$ cat config.mk
export PLATFORM = asap7
export DESIGN_NAME = bsg_dfi_cmd_sched
export DESIGN_NICKNAME = d
export VERILOG_FILES = /design/src/rtl/bsg_dfi_cmd_sched.sv
export SDC_FILE = /design/constraint.sdc
export NUM_CORES = 1
export LEC_CHECK = 0
export BUFFER_PORTS_ARGS = -buffer_cell BUFx2_ASAP7_75t_R
export CAP_MARGIN = 10
export CORE_MARGIN = 3
export CORE_UTILIZATION = 45
export CORNER = WC
export DETAILED_ROUTE_END_ITERATION = 6
export PLACE_DENSITY = 0.72
export SLEW_MARGIN = 20
export SYNTH_ARGS = -nofsm -noshare
export SYNTH_HDL_FRONTEND = slang
export SYNTH_SLANG_ARGS = --single-unit
$ cat constraint.sdc
# times in ps, capacitances in fF
create_clock -name clk_i -period 810 [get_ports clk_i]
set_input_delay 121.5 -clock clk_i [delete_from_list [all_inputs] [get_ports clk_i]]
set_output_delay 121.5 -clock clk_i [all_outputs]
set_load 0.5 [all_outputs]
$ cat src/rtl/bsg_dfi_cmd_sched.sv
// rtl/bsg_dfi_cmd_sched.sv - closed-page DFI command scheduler, one access per ACT/PRE pair
//
// Arbitrates between one write and one read request port (round-robin on ties),
// then issues ACT, WR/RD, data-beat enables and PRE on a registered DFI command bus.
// Ports:
//   clk_i, reset_i                      : DFI 1x clock, synchronous active-high reset
//   wr_v_i/wr_bank_i/wr_row_i/wr_col_i  : write request, accepted with wr_ready_o
//   rd_v_i/rd_bank_i/rd_row_i/rd_col_i  : read request, accepted with rd_ready_o
//   dfi_bank_o/dfi_address_o            : DFI bank and address (0 on NOP)
//   dfi_cs_n_o/ras_n/cas_n/we_n         : DFI command, active low
//   dfi_wrdata_en_o/dfi_rddata_en_o     : data beat enables
//   busy_o                              : scheduler not idle
module bsg_dfi_cmd_sched #(
  parameter int trcd_p      = 3,
  parameter int trp_p       = 3,
  parameter int twr_p       = 4,
  parameter int wrlat_p     = 2,
  parameter int rdlat_p     = 3,
  parameter int burst_len_p = 2
) (
  input  logic        clk_i,
  input  logic        reset_i,
  input  logic        wr_v_i,
  input  logic [2:0]  wr_bank_i,
  input  logic [15:0] wr_row_i,
  input  logic [15:0] wr_col_i,
  output logic        wr_ready_o,
  input  logic        rd_v_i,
  input  logic [2:0]  rd_bank_i,
  input  logic [15:0] rd_row_i,
  input  logic [15:0] rd_col_i,
  output logic        rd_ready_o,
  output logic [2:0]  dfi_bank_o,
  output logic [15:0] dfi_address_o,
  output logic        dfi_cs_n_o,
  output logic        dfi_ras_n_o,
  output logic        dfi_cas_n_o,
  output logic        dfi_we_n_o,
  output logic        dfi_wrdata_en_o,
  output logic        dfi_rddata_en_o,
  output logic        busy_o
);

  // Cycles from the CAS command to the PRE command for each direction.
  localparam int wr_span_lp  = wrlat_p + burst_len_p + twr_p;
  localparam int rd_span_lp  = rdlat_p + burst_len_p;
  localparam int span_max_lp = (wr_span_lp > rd_span_lp) ? wr_span_lp : rd_span_lp;
  localparam int tim_max_lp  = (trcd_p > trp_p) ? trcd_p : trp_p;
  localparam int cnt_max_lp  = (span_max_lp > tim_max_lp) ? span_max_lp : tim_max_lp;
  localparam int cnt_w_lp    = $clog2(cnt_max_lp + 1);

  typedef logic [cnt_w_lp-1:0] cnt_t;

  // Terminal counts: each timed state exits when the counter hits its "last" value.
  localparam cnt_t trcd_last_lp = cnt_t'((trcd_p > 1) ? trcd_p - 2 : 0);
  localparam cnt_t trp_last_lp  = cnt_t'(trp_p - 1);
  localparam cnt_t wr_last_lp   = cnt_t'(wr_span_lp - 1);
  localparam cnt_t rd_last_lp   = cnt_t'(rd_span_lp - 1);
  localparam cnt_t wr_beg_lp    = cnt_t'(wrlat_p);
  localparam cnt_t wr_end_lp    = cnt_t'(wrlat_p + burst_len_p);
  localparam cnt_t rd_beg_lp    = cnt_t'(rdlat_p);
  localparam cnt_t rd_end_lp    = cnt_t'(rdlat_p + burst_len_p);

  localparam logic [3:0] cmd_nop = 4'b1111;
  localparam logic [3:0] cmd_act = 4'b0011;
  localparam logic [3:0] cmd_wr  = 4'b0100;
  localparam logic [3:0] cmd_rd  = 4'b0101;
  localparam logic [3:0] cmd_pre = 4'b0010;

  typedef enum logic [2:0] {
    s_idle, s_act, s_trcd, s_cas, s_data, s_pre, s_trp
  } state_e;

  state_e      state_r, state_n;
  cnt_t        cnt_r, cnt_n;
  logic        last_wr_r;
  logic        is_wr_r;
  logic [2:0]  bank_r;
  logic [15:0] col_r;

  logic        idle, grant_wr, grant_rd, hs;
  logic [2:0]  hs_bank;
  logic [15:0] hs_row, hs_col;
  logic [3:0]  cmd_n;
  logic [2:0]  bank_n;
  logic [15:0] addr_n;
  logic        wren_n, rden_n, in_win;
  cnt_t        data_last, beat_beg, beat_end;

  // Arbitration: the pointer remembers the last grant, so a tie goes to the other side.
  assign idle       = (state_r == s_idle);
  assign grant_wr   = wr_v_i & (~rd_v_i | ~last_wr_r);
  assign grant_rd   = rd_v_i & (~wr_v_i | last_wr_r);
  assign wr_ready_o = idle & ~reset_i & grant_wr;
  assign rd_ready_o = idle & ~reset_i & grant_rd;
  assign hs         = wr_ready_o | rd_ready_o;
  assign hs_bank    = grant_wr ? wr_bank_i : rd_bank_i;
  assign hs_row     = grant_wr ? wr_row_i  : rd_row_i;
  assign hs_col     = grant_wr ? wr_col_i  : rd_col_i;
  assign busy_o     = ~idle;

  assign data_last = is_wr_r ? wr_last_lp : rd_last_lp;
  assign beat_beg  = is_wr_r ? wr_beg_lp  : rd_beg_lp;
  assign beat_end  = is_wr_r ? wr_end_lp  : rd_end_lp;

  // Next-state logic. In DATA the counter holds cycles elapsed since CAS.
  always_comb begin
    state_n = state_r;
    cnt_n   = cnt_r + cnt_t'(1);
    case (state_r)
      s_idle: begin
        cnt_n = '0;
        if (hs) state_n = s_act;
      end
      s_act: begin
        cnt_n   = '0;
        state_n = (trcd_p > 1) ? s_trcd : s_cas;
      end
      s_trcd: begin
        if (cnt_r == trcd_last_lp) begin
          state_n = s_cas;
          cnt_n   = '0;
        end
      end
      s_cas: begin
        state_n = s_data;
        cnt_n   = cnt_t'(1);
      end
      s_data: begin
        if (cnt_r == data_last) begin
          state_n = s_pre;
          cnt_n   = '0;
        end
      end
      s_pre: begin
        state_n = s_trp;
        cnt_n   = '0;
      end
      s_trp: begin
        if (cnt_r == trp_last_lp) begin
          state_n = s_idle;
          cnt_n   = '0;
        end
      end
      default: begin
        state_n = s_idle;
        cnt_n   = '0;
      end
    endcase
  end

  // DFI outputs are a registered decode of the next state, so the bus always
  // shows the command of the state currently held in state_r. ACT is only ever
  // entered from IDLE, so its row comes straight from the handshaking port and
  // the row never has to be held.
  always_comb begin
    cmd_n  = cmd_nop;
    bank_n = '0;
    addr_n = '0;
    case (state_n)
      s_act: begin
        cmd_n  = cmd_act;
        bank_n = hs_bank;
        addr_n = hs_row;
      end
      s_cas: begin
        cmd_n  = is_wr_r ? cmd_wr : cmd_rd;
        bank_n = bank_r;
        addr_n = col_r;
      end
      s_pre: begin
        cmd_n  = cmd_pre;
        bank_n = bank_r;
      end
      default: ;
    endcase
    in_win = (cnt_n >= beat_beg) && (cnt_n < beat_end);
    wren_n = (state_n == s_data) && is_wr_r && in_win;
    rden_n = (state_n == s_data) && !is_wr_r && in_win;
  end

  always_ff @(posedge clk_i) begin
    if (reset_i) begin
      state_r         <= s_idle;
      cnt_r           <= '0;
      last_wr_r       <= 1'b1;
      is_wr_r         <= 1'b0;
      bank_r          <= '0;
      col_r           <= '0;
      {dfi_cs_n_o, dfi_ras_n_o, dfi_cas_n_o, dfi_we_n_o} <= cmd_nop;
      dfi_bank_o      <= '0;
      dfi_address_o   <= '0;
      dfi_wrdata_en_o <= 1'b0;
      dfi_rddata_en_o <= 1'b0;
    end else begin
      state_r <= state_n;
      cnt_r   <= cnt_n;
      if (hs) begin
        last_wr_r <= grant_wr;
        is_wr_r   <= grant_wr;
        bank_r    <= hs_bank;
        col_r     <= hs_col;
      end
      {dfi_cs_n_o, dfi_ras_n_o, dfi_cas_n_o, dfi_we_n_o} <= cmd_n;
      dfi_bank_o      <= bank_n;
      dfi_address_o   <= addr_n;
      dfi_wrdata_en_o <= wren_n;
      dfi_rddata_en_o <= rden_n;
    end
  end

endmodule

# Word level (Yosys, flattened, before mapping)
# Index checks and enable logic that the tools add are counted.
[word_totals]
register_bits = 53
latchBits = 0
ram_bits = 0
romBits = 0
input_bits = 74
out_inout_bits = 28
elab_cells = 69
mem_count = 0
[op_classes]
addsub = 1
multipliers = 0
div = 0
magnitude_cmp = 2
eq_ne = 13
shift = 0
muxes = 18
bitwise = 13
n_reduce_logical = 8
[ops]
columns = ["cell", "n"]
rows = [
  ["$mux 16", 2],
  ["$pmux 16 s2", 1],
  ["$pmux 3 s7", 1],
  ["$pmux 4 s4", 1],
  ["$eq 3x3->1 const B", 5],
  ["$mux 3", 5],
  ["$mux 4", 3],
  ["$pmux 4 s3", 1],
  ["$eq 3x2->1 const B", 3],
  ["$eq 3x1->1 const B", 2],
  ["$pmux 3 s2", 1],
  ["$and 1x1->1", 5],
  ["$logic_and 1x1->1", 5],
  ["$not 1->1", 5],
  ["$add 4x1->4 const B", 1],
  ["$eq 4x1->1 const B", 1],
  ["$eq 4x2->1 const B", 1],
  ["$eq 4x3->1", 1],
  ["$ge 4x2->1", 1],
  ["$lt 4x3->1", 1],
  ["$logic_not 3->1", 1],
  ["$or 1x1->1", 3],
  ["$mux 1", 2],
  ["$mux 2", 1],
  ["2 further kinds", 2],
]

# Depth between registers and ports, before layout
# Gate-level depths: netlist (run 1).
[depth]
word_depth = 10
mapped_depth = 8
depth_no_buf = 7

# Least setup slack after synthesis (run 1)
# OpenSTA, ideal clock, no wires.
[synth_path]
kind = "input -> output"
from = "input rd_v_i"
to = "output rd_ready_o"
arrival_ps = 339.6
required_ps = 688.5
slack_ps = 348.9
cell_stages = 5
n_path_buf = 2
path_cell_list = "INVx1 -> OAI21x1 -> BUFx2 -> BUFx2 -> AND3x1"
[synth_between]
elab_chain_cells = 2
[synth_lines]
columns = ["element", "line_no", "text"]
rows = [
  ["from (decl)", "28", "input logic rd_v_i,"],
  ["$and 1x1->1", "93", "assign grant_rd = rd_v_i & (~wr_v_i | last_wr_r);"],
  ["$and 1x1->1", "95", "assign rd_ready_o = idle & ~reset_i & grant_rd;"],
  ["to (decl)", "32", "output logic rd_ready_o,"],
]
# No other way between the ends.

# Worst setup path after layout (run 1)
[layout_path]
from = "register state_r[0]"
to = "output wr_ready_o"
[layout_between]
elab_chain_cells = 3
[layout_lines]
columns = ["element", "line_no", "text"]
rows = [
  ["from (decl)", "74", "state_e state_r, state_n;"],
  ["from (signal assigned)", "184", "state_r <= s_idle;"],
  ["from (signal assigned)", "196", "state_r <= state_n;"],
  ["$logic_not 3->1", "91", "assign idle = (state_r == s_idle);"],
  ["$and 1x1->1 (2 in series)", "94", "assign wr_ready_o = idle & ~reset_i & grant_wr;"],
  ["to (decl)", "27", "output logic wr_ready_o,"],
]
# No other way between the ends.

==> run metrics, run 1 <==
Post-CTS Setup Repair Bufs 0; Num Clock Sinks 53; Max-Cap Viols 0; Core Util, Final 0.548; Worst Path Required 689 ps; CTS Buf Count 5; CP endpoint kind output port; switching power 34.4 uW; final worst slack 234 ps; top-area cell type share of the netlist area 0.365; post-DP HPWL 811 um; nets 507; critical path class reg -> out; Via density 6.03; Slew Viols, Final 0; Skew-Pair Late Insertion Delay 88 ps; leak pwr 0.635 uW; slowest stage delay, CP 167 ps; Clk pwr share 0.285; R2R Path End dfi_address_o[1]; critical path arrival 455 ps; gr ovfl total 0; startpoint types flip-flop; RSZ-0062 raised after global routing no; num ports 102; Mapped Avg Cell Area 0.117 um2; Row Count 35; Core Region 91.3 um2; endpoints failing hold 0; CP max stage cell DFFHQNx1; TritonCTS clock tree done; Comb pwr share 0.218; Routed Antenna Nets 0; via count 3038; first-pass GRT wire length 1.45 mm; area leader, netlist DFFHQNx1; post-synthesis sequential area ratio 0.365; PD cells 2760 nW/um2; IO buf count 101; Max-slew headroom 0.279; minimum clock period 576 ps; H-Tree Depth 2; mean routed wirelength per cell 1.93 um; Seq cells post-synth 53; Die Area 247 um2; residual DRC count 0; asr flop ratio synth 0; DP Worst Slack 300 ps; post-cts repair resize count 0; Net Count, Synth 437; Tcrit/Tclk final 0.712; Most used DFF post-synth DFFHQNx1; # fillers 513; internal power 103 uW; Post-CTS Hold Buffers 0; distinct cell type count after synthesis 27; f_max 1740 MHz; sink of the worst hold path state_r[2]; min-delay worst type in -> reg; sequential share of power 0.497; Synth Warn # 1; top-count cell post-synth AND2x2; switching portion of total power 0.249; most frequent cells after synthesis AND2x2 (69), DFFHQNx1 (53), INVx1 (49); Total GRT Usage 0.0464; worst r2r src state_r[0]; Clock Pin Slew Worst Setup and Hold Paths 74 ps; die width 15.7 um; worst hold stages 2; area taken by multi-input logic gates 21.6 um2; Placer Congestion 0.538; Diodes inserted 0; Max Root-Sink Buffers 2; Setup violations, final 0; storage element area 15.5 um2; min-delay src reset_i; VDD IR max 0.883 mV; drt pass-1 iters 3; initial core utilization 0.464; Clock Skews 10.2 ps; status finished clean; synthesized area 42.4 um2; share of layout cells above drive strength 1 0.507; TNS Setup 0 ps; cells after synthesis 363; initial drt markers 65; CP max FO 15; clk root buf BUFx2; largest net degree at the start of global routing 37; crit path cell chain NAND3x2, NOR2x1, AND2x2, BUFx2; Register-to-Register Path Depth 5; Die Height 15.7 um; area delta synth->final 18.0%; DRT Wirelength 974 um; R2R setup slack 300 ps; largest cells by area after synthesis DFFHQNx1 (36%), AND2x2 (14%), BUFx2 (6.4%); Worst Tran Pin Value 231 ps; vias in the first global route 2937
per-layer routing:
metal | wire length (um) | vias up | GRT usage
M3 | 392 | 171 | 0.0798
M6 | 0 | 0 | 0
M1 | - | 1300 | -
M5 | 117 | 0 | 0.0349
M7 | 0 | - | 0
M4 | 171 | 71 | 0.0429
M2 | 293 | 1496 | 0.0745
flip-flops by register name, summed over array words and instances, names as in the netlist, 3 cells and up:
register	flops
bank_r	3
dfi_bank_o	3
cnt_r	4
state_r	3
col_r	16
dfi_address_o	16
metrics by stage:
step	total power (uW)	hold WS [ps]	instance area (um2)	std cells
after CTS	139	82.3	50.0	504
final	138	85.1	50.0	504
after global placement	101	100	48.9	496
after detailed placement	101	101	48.9	496
after floorplan	95.3	98.7	42.4	363
after global routing	143	78.4	50.0	504
worst max-delay path by stage:
| stage | end | cells after the start | startpoint |
|---|---|---|---|
| after detailed placement | wr_ready_o | 5 | rd_v_i |
| after global placement | wr_ready_o | 5 | rd_v_i |
| after CTS | wr_ready_o | 4 | state_r[0] |
| after floorplan | rd_ready_o | 5 | rd_v_i |
| final | wr_ready_o | 4 | state_r[0] |
| after global routing | wr_ready_o | 4 | state_r[0] |
power groups by stage:
stage | Sequential, uW | Clock [uW] | Combinational [uW]
final | 68.5 | 39.2 | 30.1
after global routing | 68.8 | 41.7 | 31.9
after CTS | 68.6 | 40.1 | 30.4
after detailed placement | 71.0 | 0 | 30.3
after global placement | 71.0 | 0 | 30.1
after floorplan | 70.2 | 0 | 25.2
layout make-up:
cell class              count  share of cell area
clock buffers               7              0.0201
clock inverters             1             0.00233
inverters                  51              0.0455
multi-input cells         219               0.432
flip-flops and latches     53               0.309
well taps                  70              0.0408
repair buffers            103               0.150
layout by cell type, fill, tap and decap left out:
| master | instances |
|---|---|
| AO21x1 | 23 |
| NOR3x1 | 3 |
| OA211x2 | 21 |
| OR2x2 | 4 |
| BUFx24 | 1 |
| INVx2 | 1 |
| NAND3x2 | 1 |
| BUFx2 | 108 |
| OAI22x1 | 1 |
| AND4x1 | 2 |
| OAI21x1 | 5 |
| XNOR2x2 | 1 |
| AND3x1 | 8 |
| OA21x2 | 10 |
| NOR2x1 | 13 |
| NAND2x1 | 12 |
| INVx6 | 1 |
| AO221x1 | 2 |
| INVx1 | 49 |
| AND2x2 | 69 |
| AOI21x1 | 5 |
| AND3x2 | 1 |
| INVx3 | 1 |
| DFFHQNx1 | 53 |
| AO22x1 | 16 |
| OR3x1 | 22 |
| BUFx10 | 1 |
logic make-up (layout without fill, tap and decap cells):
logic type,Yosys count,count (layout),synth area share
simple gates,135,135,0.290
compound gates,83,83,0.217
flops,53,53,0.365
xor+xnor,1,1,0.00378
buf+inv,91,162,0.126
critical path: cells and delay by family, from the launching register on:
family / cells / cell delay, ps
flops: 1 / 167
buf+inv: 1 / 31
simple gates: 3 / 167
Power figures use the tool's default switching activity.
==> inputs of run 2 (changes only) <==
==> constraint.sdc (replaced) <==
# times in ps, capacitances in fF
create_clock -name clk_i -period 550 [get_ports clk_i]
set_input_delay 82.5 -clock clk_i [delete_from_list [all_inputs] [get_ports clk_i]]
set_output_delay 82.5 -clock clk_i [all_outputs]
set_load 0.5 [all_outputs]
==> run metrics, run 2 (synthesis gave the netlist of run 1 again) <==
gr ovfl total 0; clk root buf BUFx2; Diodes inserted 0; Power, Total 189 uW; worst hold stages 2; min-delay src reset_i; IO buf count 101; post-DP HPWL 834 um; startpoint types flip-flop; Worst Tran Pin Value 227 ps; VDD IR max 1.31 mV; Hold WS 19.1 ps; worst r2r src state_r[2]; mean routed wirelength per cell 1.92 um; CP max stage cell DFFHQNx1; die width 15.7 um; num ports 102; minimum clock period 506 ps; Routed Antenna Nets 0; Placer Congestion 0.511; Die Area 247 um2; R2R Path End dfi_we_n_o; vias in the first global route 2871; largest net degree at the start of global routing 37; Largest regs col_r: 16 flops, dfi_address_o: 16 flops, cnt_r: 4 flops; PD cells 3780 nW/um2; TNS Setup 0 ps; endpoints failing hold 0; DRT Wirelength 974 um; critical path arrival 423 ps; Post-CTS Setup Repair Bufs 0; most frequent cells in the layout BUFx2 (109), AND2x2 (69), DFFHQNx1 (53); commonest non-fill, non-tap cell in the layout BUFx2; first-pass GRT wire length 1.45 mm; H-Tree Depth 2; f_max 1980 MHz; via count 2984; slowest stage delay, CP 143 ps; Via density 5.90; Tcrit/Tclk final 0.920; critical path class reg -> out; CP max FO 8; drt pass-1 iters 3; Max-slew headroom 0.290; Worst Path Required 468 ps; share of layout cells above drive strength 1 0.509; Clock Skews 12.6 ps; Die Height 15.7 um; Setup violations, final 0; Total GRT Usage 0.0467; CTS Buf Count 5; Num Clock Sinks 53; status finished clean; area delta synth->final 18.1%; min-delay worst type in -> reg; Slew Viols, Final 0; Core Region 91.3 um2; nets 509; sink of the worst hold path state_r[2]; RSZ-0062 raised after global routing no; Clock Pin Slew Worst Setup and Hold Paths 79 ps; Row Count 35; R2R setup slack 79 ps; CP endpoint kind output port; crit path cell chain NAND3x2, NOR2x1, AND2x2, BUFx2; Post-CTS Hold Buffers 0; Max Root-Sink Buffers 2; Register-to-Register Path Depth 6; post-cts repair resize count 0; TritonCTS clock tree done; Max-Cap Viols 0; Skew-Pair Late Insertion Delay 90 ps; initial core utilization 0.464; leak pwr 0.629 uW; residual DRC count 0; initial drt markers 50; Worst Setup SP state_r[2]
## run 2: cell types whose count changed in the layout (fill, tap and decap cells not counted), sizes merged
cell     previous run  this run
BUF               110       111
CKINVDC             0         1
## run 2: metrics by stage
step	area, um2	setup slack (ps)	util	instances
after floorplan	42.4	148	-	363
after global placement	49.1	96.8	0.537	498
after detailed placement	49.1	89.0	0.537	498
after CTS	50.1	42.4	0.548	506
after global routing	50.1	22.5	0.548	506
final	50.1	44.2	0.548	506
## run 2: final cells by class
type	count	area, um2
multi-input combinational	219	21.6
clock buffer	6	0.569
sequential	53	15.5
inverter	51	2.27
fill	536	41.3
clock inverter	2	0.394
timing repair buffer	105	7.70
tap	70	2.04
## run 2: metal layers
metal  GRT usage  routed length, um
M7             0                  0
M6             0                  0
M5        0.0375                124
M4        0.0436                170
M3        0.0798                394
M2        0.0734                285
## run 2: worst max-delay path, delay by kind of cell, from the launching register on
family	cells	cell delay, ps
buffers and inverters	1	32
DFF	1	143
and+or+nand+nor	3	157
## run 2: worst max path at each step
stage,depth (start not counted),to
6_report,4,wr_ready_o
3_3_place_gp,7,dfi_ras_n_o
5_1_grt,4,wr_ready_o
3_5_place_dp,7,dfi_we_n_o
4_1_cts,4,wr_ready_o
2_1_floorplan,7,dfi_rddata_en_o
## run 2: power breakdown
group / total (uW) / switching [uW] / internal [uW]
registers: 101 / 2.91 / 97.5
logic: 44.5 / 18.8 / 25.3
clock network: 43.9 / 28.6 / 15.3
==> inputs of run 3 (changes only) <==
--- a/config.mk
+++ b/config.mk
@@ -10,6 +10,7 @@
 export CORE_MARGIN = 3
 export CORE_UTILIZATION = 45
 export CORNER = WC
+export CTS_BUF_LIST = BUFx16f_ASAP7_75t_R
 export DETAILED_ROUTE_END_ITERATION = 6
 export PLACE_DENSITY = 0.72
 export SLEW_MARGIN = 20
==> constraint.sdc (replaced) <==
# times in ps, capacitances in fF
create_clock -name clk_i -period 560 [get_ports clk_i]
set_input_delay 84 -clock clk_i [delete_from_list [all_inputs] [get_ports clk_i]]
set_output_delay 84 -clock clk_i [all_outputs]
set_load 0.5 [all_outputs]
==> run metrics, run 3 (synthesis gave the netlist of run 1 again) <==
via count 3023; die width 15.7 um; gr ovfl total 0; RSZ-0062 raised after global routing no; critical path arrival 514 ps; area delta synth->final 20.4%; Slew Viols, Final 0; drt pass-1 iters 2; vias in the first global route 2886; Worst Path Required 610 ps; Total GRT Usage 0.0463; Clock Skews 3.47 ps; Die Height 15.7 um; initial core utilization 0.464; Diodes inserted 0; Worst Tran Pin Value 226 ps; placed cell areas 49.1 um2; design area 51.1 um2; most frequent cells in the layout BUFx2 (103), AND2x2 (69), DFFHQNx1 (53); endpoints failing hold 0; first-pass GRT wire length 1.43 mm; clk root buf BUFx16f; f_max 2150 MHz; Register-to-Register Path Depth 7; leak pwr 0.660 uW; Die Area 247 um2; largest net degree at the start of global routing 37; CTS Buf Count 5; Post-CTS Setup Repair Bufs 0; Largest regs col_r: 16 flops, dfi_address_o: 16 flops, cnt_r: 4 flops; minimum clock period 464 ps; IO buf count 101; commonest non-fill, non-tap cell in the layout BUFx2; post-DP HPWL 816 um; Via density 5.99; min-delay worst type in -> reg; R2R setup slack 96 ps; TritonCTS clock tree done; initial drt markers 69; VDD IR max 2.16 mV; post-cts repair resize count 0; H-Tree Depth 2; CP max FO 19; # fillers 517; status finished clean; Row Count 35; critical path class reg -> reg; Worst Setup SP cnt_r[0]; CP endpoint dfi_cas_n_o; Max-Cap Viols 0; R2R Path End dfi_cas_n_o; mean routed wirelength per cell 1.91 um; Max Root-Sink Buffers 2; DRT Wirelength 964 um; startpoint types flip-flop; Routed Antenna Nets 0; Setup violations, final 0; PD cells 4550 nW/um2; TNS Setup 0 ps; residual DRC count 0; share of layout cells above drive strength 1 0.508; Num Clock Sinks 53; Tcrit/Tclk final 0.829; Post-CTS Hold Buffers 0; Skew-Pair Late Insertion Delay 56 ps; Placer Congestion 0.514; CP endpoint kind flip-flop; worst r2r src cnt_r[0]; Max-slew headroom 0.294; nets 509; Core Region 91.3 um2; Clock Pin Slew Worst Setup and Hold Paths 16 ps; num ports 102
run 3: metrics by stage:
step | worst slack, ps | utilization | total power (uW) | std cells | hold WS (ps)
floorplan | 158 | - | 138 | 363 | 98.7
global placement | 110 | 0.537 | 146 | 498 | 101
detailed placement | 103 | 0.537 | 146 | 498 | 100
CTS | 102 | 0.559 | 234 | 505 | 98.5
global route | 81.3 | 0.559 | 239 | 505 | 102
finish | 95.9 | 0.559 | 233 | 505 | 100
run 3: how the worst min path moves through the flow:
stage	slack [ps]	depth (start not counted)	startpoint	end
6_report	100	3	rd_v_i	last_wr_r
5_1_grt	102	3	rd_v_i	last_wr_r
4_1_cts	98	3	rd_v_i	last_wr_r
3_5_place_dp	100	2	bank_r[0]	bank_r[0]
3_3_place_gp	101	2	bank_r[0]	dfi_bank_o[0]
2_1_floorplan	99	2	bank_r[0]	bank_r[0]
run 3: critical path, cell delays in order, from the launching register on:
cell and delay [ps]:
DFFHQNx1 114, INVx1 55, AND4x1 54, AND3x2 80, NOR2x1 53, AOI21x1 37
INVx3 21, OR2x2 37
run 3: per-layer routing:
| metal | GRT usage | vias up | wire length [um] |
|---|---|---|---|
| M2 | 0.0727 | 1470 | 282 |
| M7 | 0 | - | 0 |
| M5 | 0.0346 | 0 | 119 |
| M6 | 0 | 0 | 0 |
| M3 | 0.0795 | 179 | 385 |
| M1 | - | 1303 | - |
| M4 | 0.0450 | 71 | 176 |
run 3: area by class of cell:
class | instances | area (um2) | area share
multi-input combinational | 219 | 21.6 | 0.423
sequential | 53 | 15.5 | 0.303
inverter | 51 | 2.27 | 0.0445
clock inverter | 1 | 0.0583 | 0.00114
timing repair buffer | 105 | 7.68 | 0.150
tap | 70 | 2.04 | 0.0400
clock buffer | 6 | 1.92 | 0.0377
run 3: power by group:
group	switching, uW	internal [uW]
registers	2.67	97.1
logic	18.6	24.8
clock network	30.8	58.0
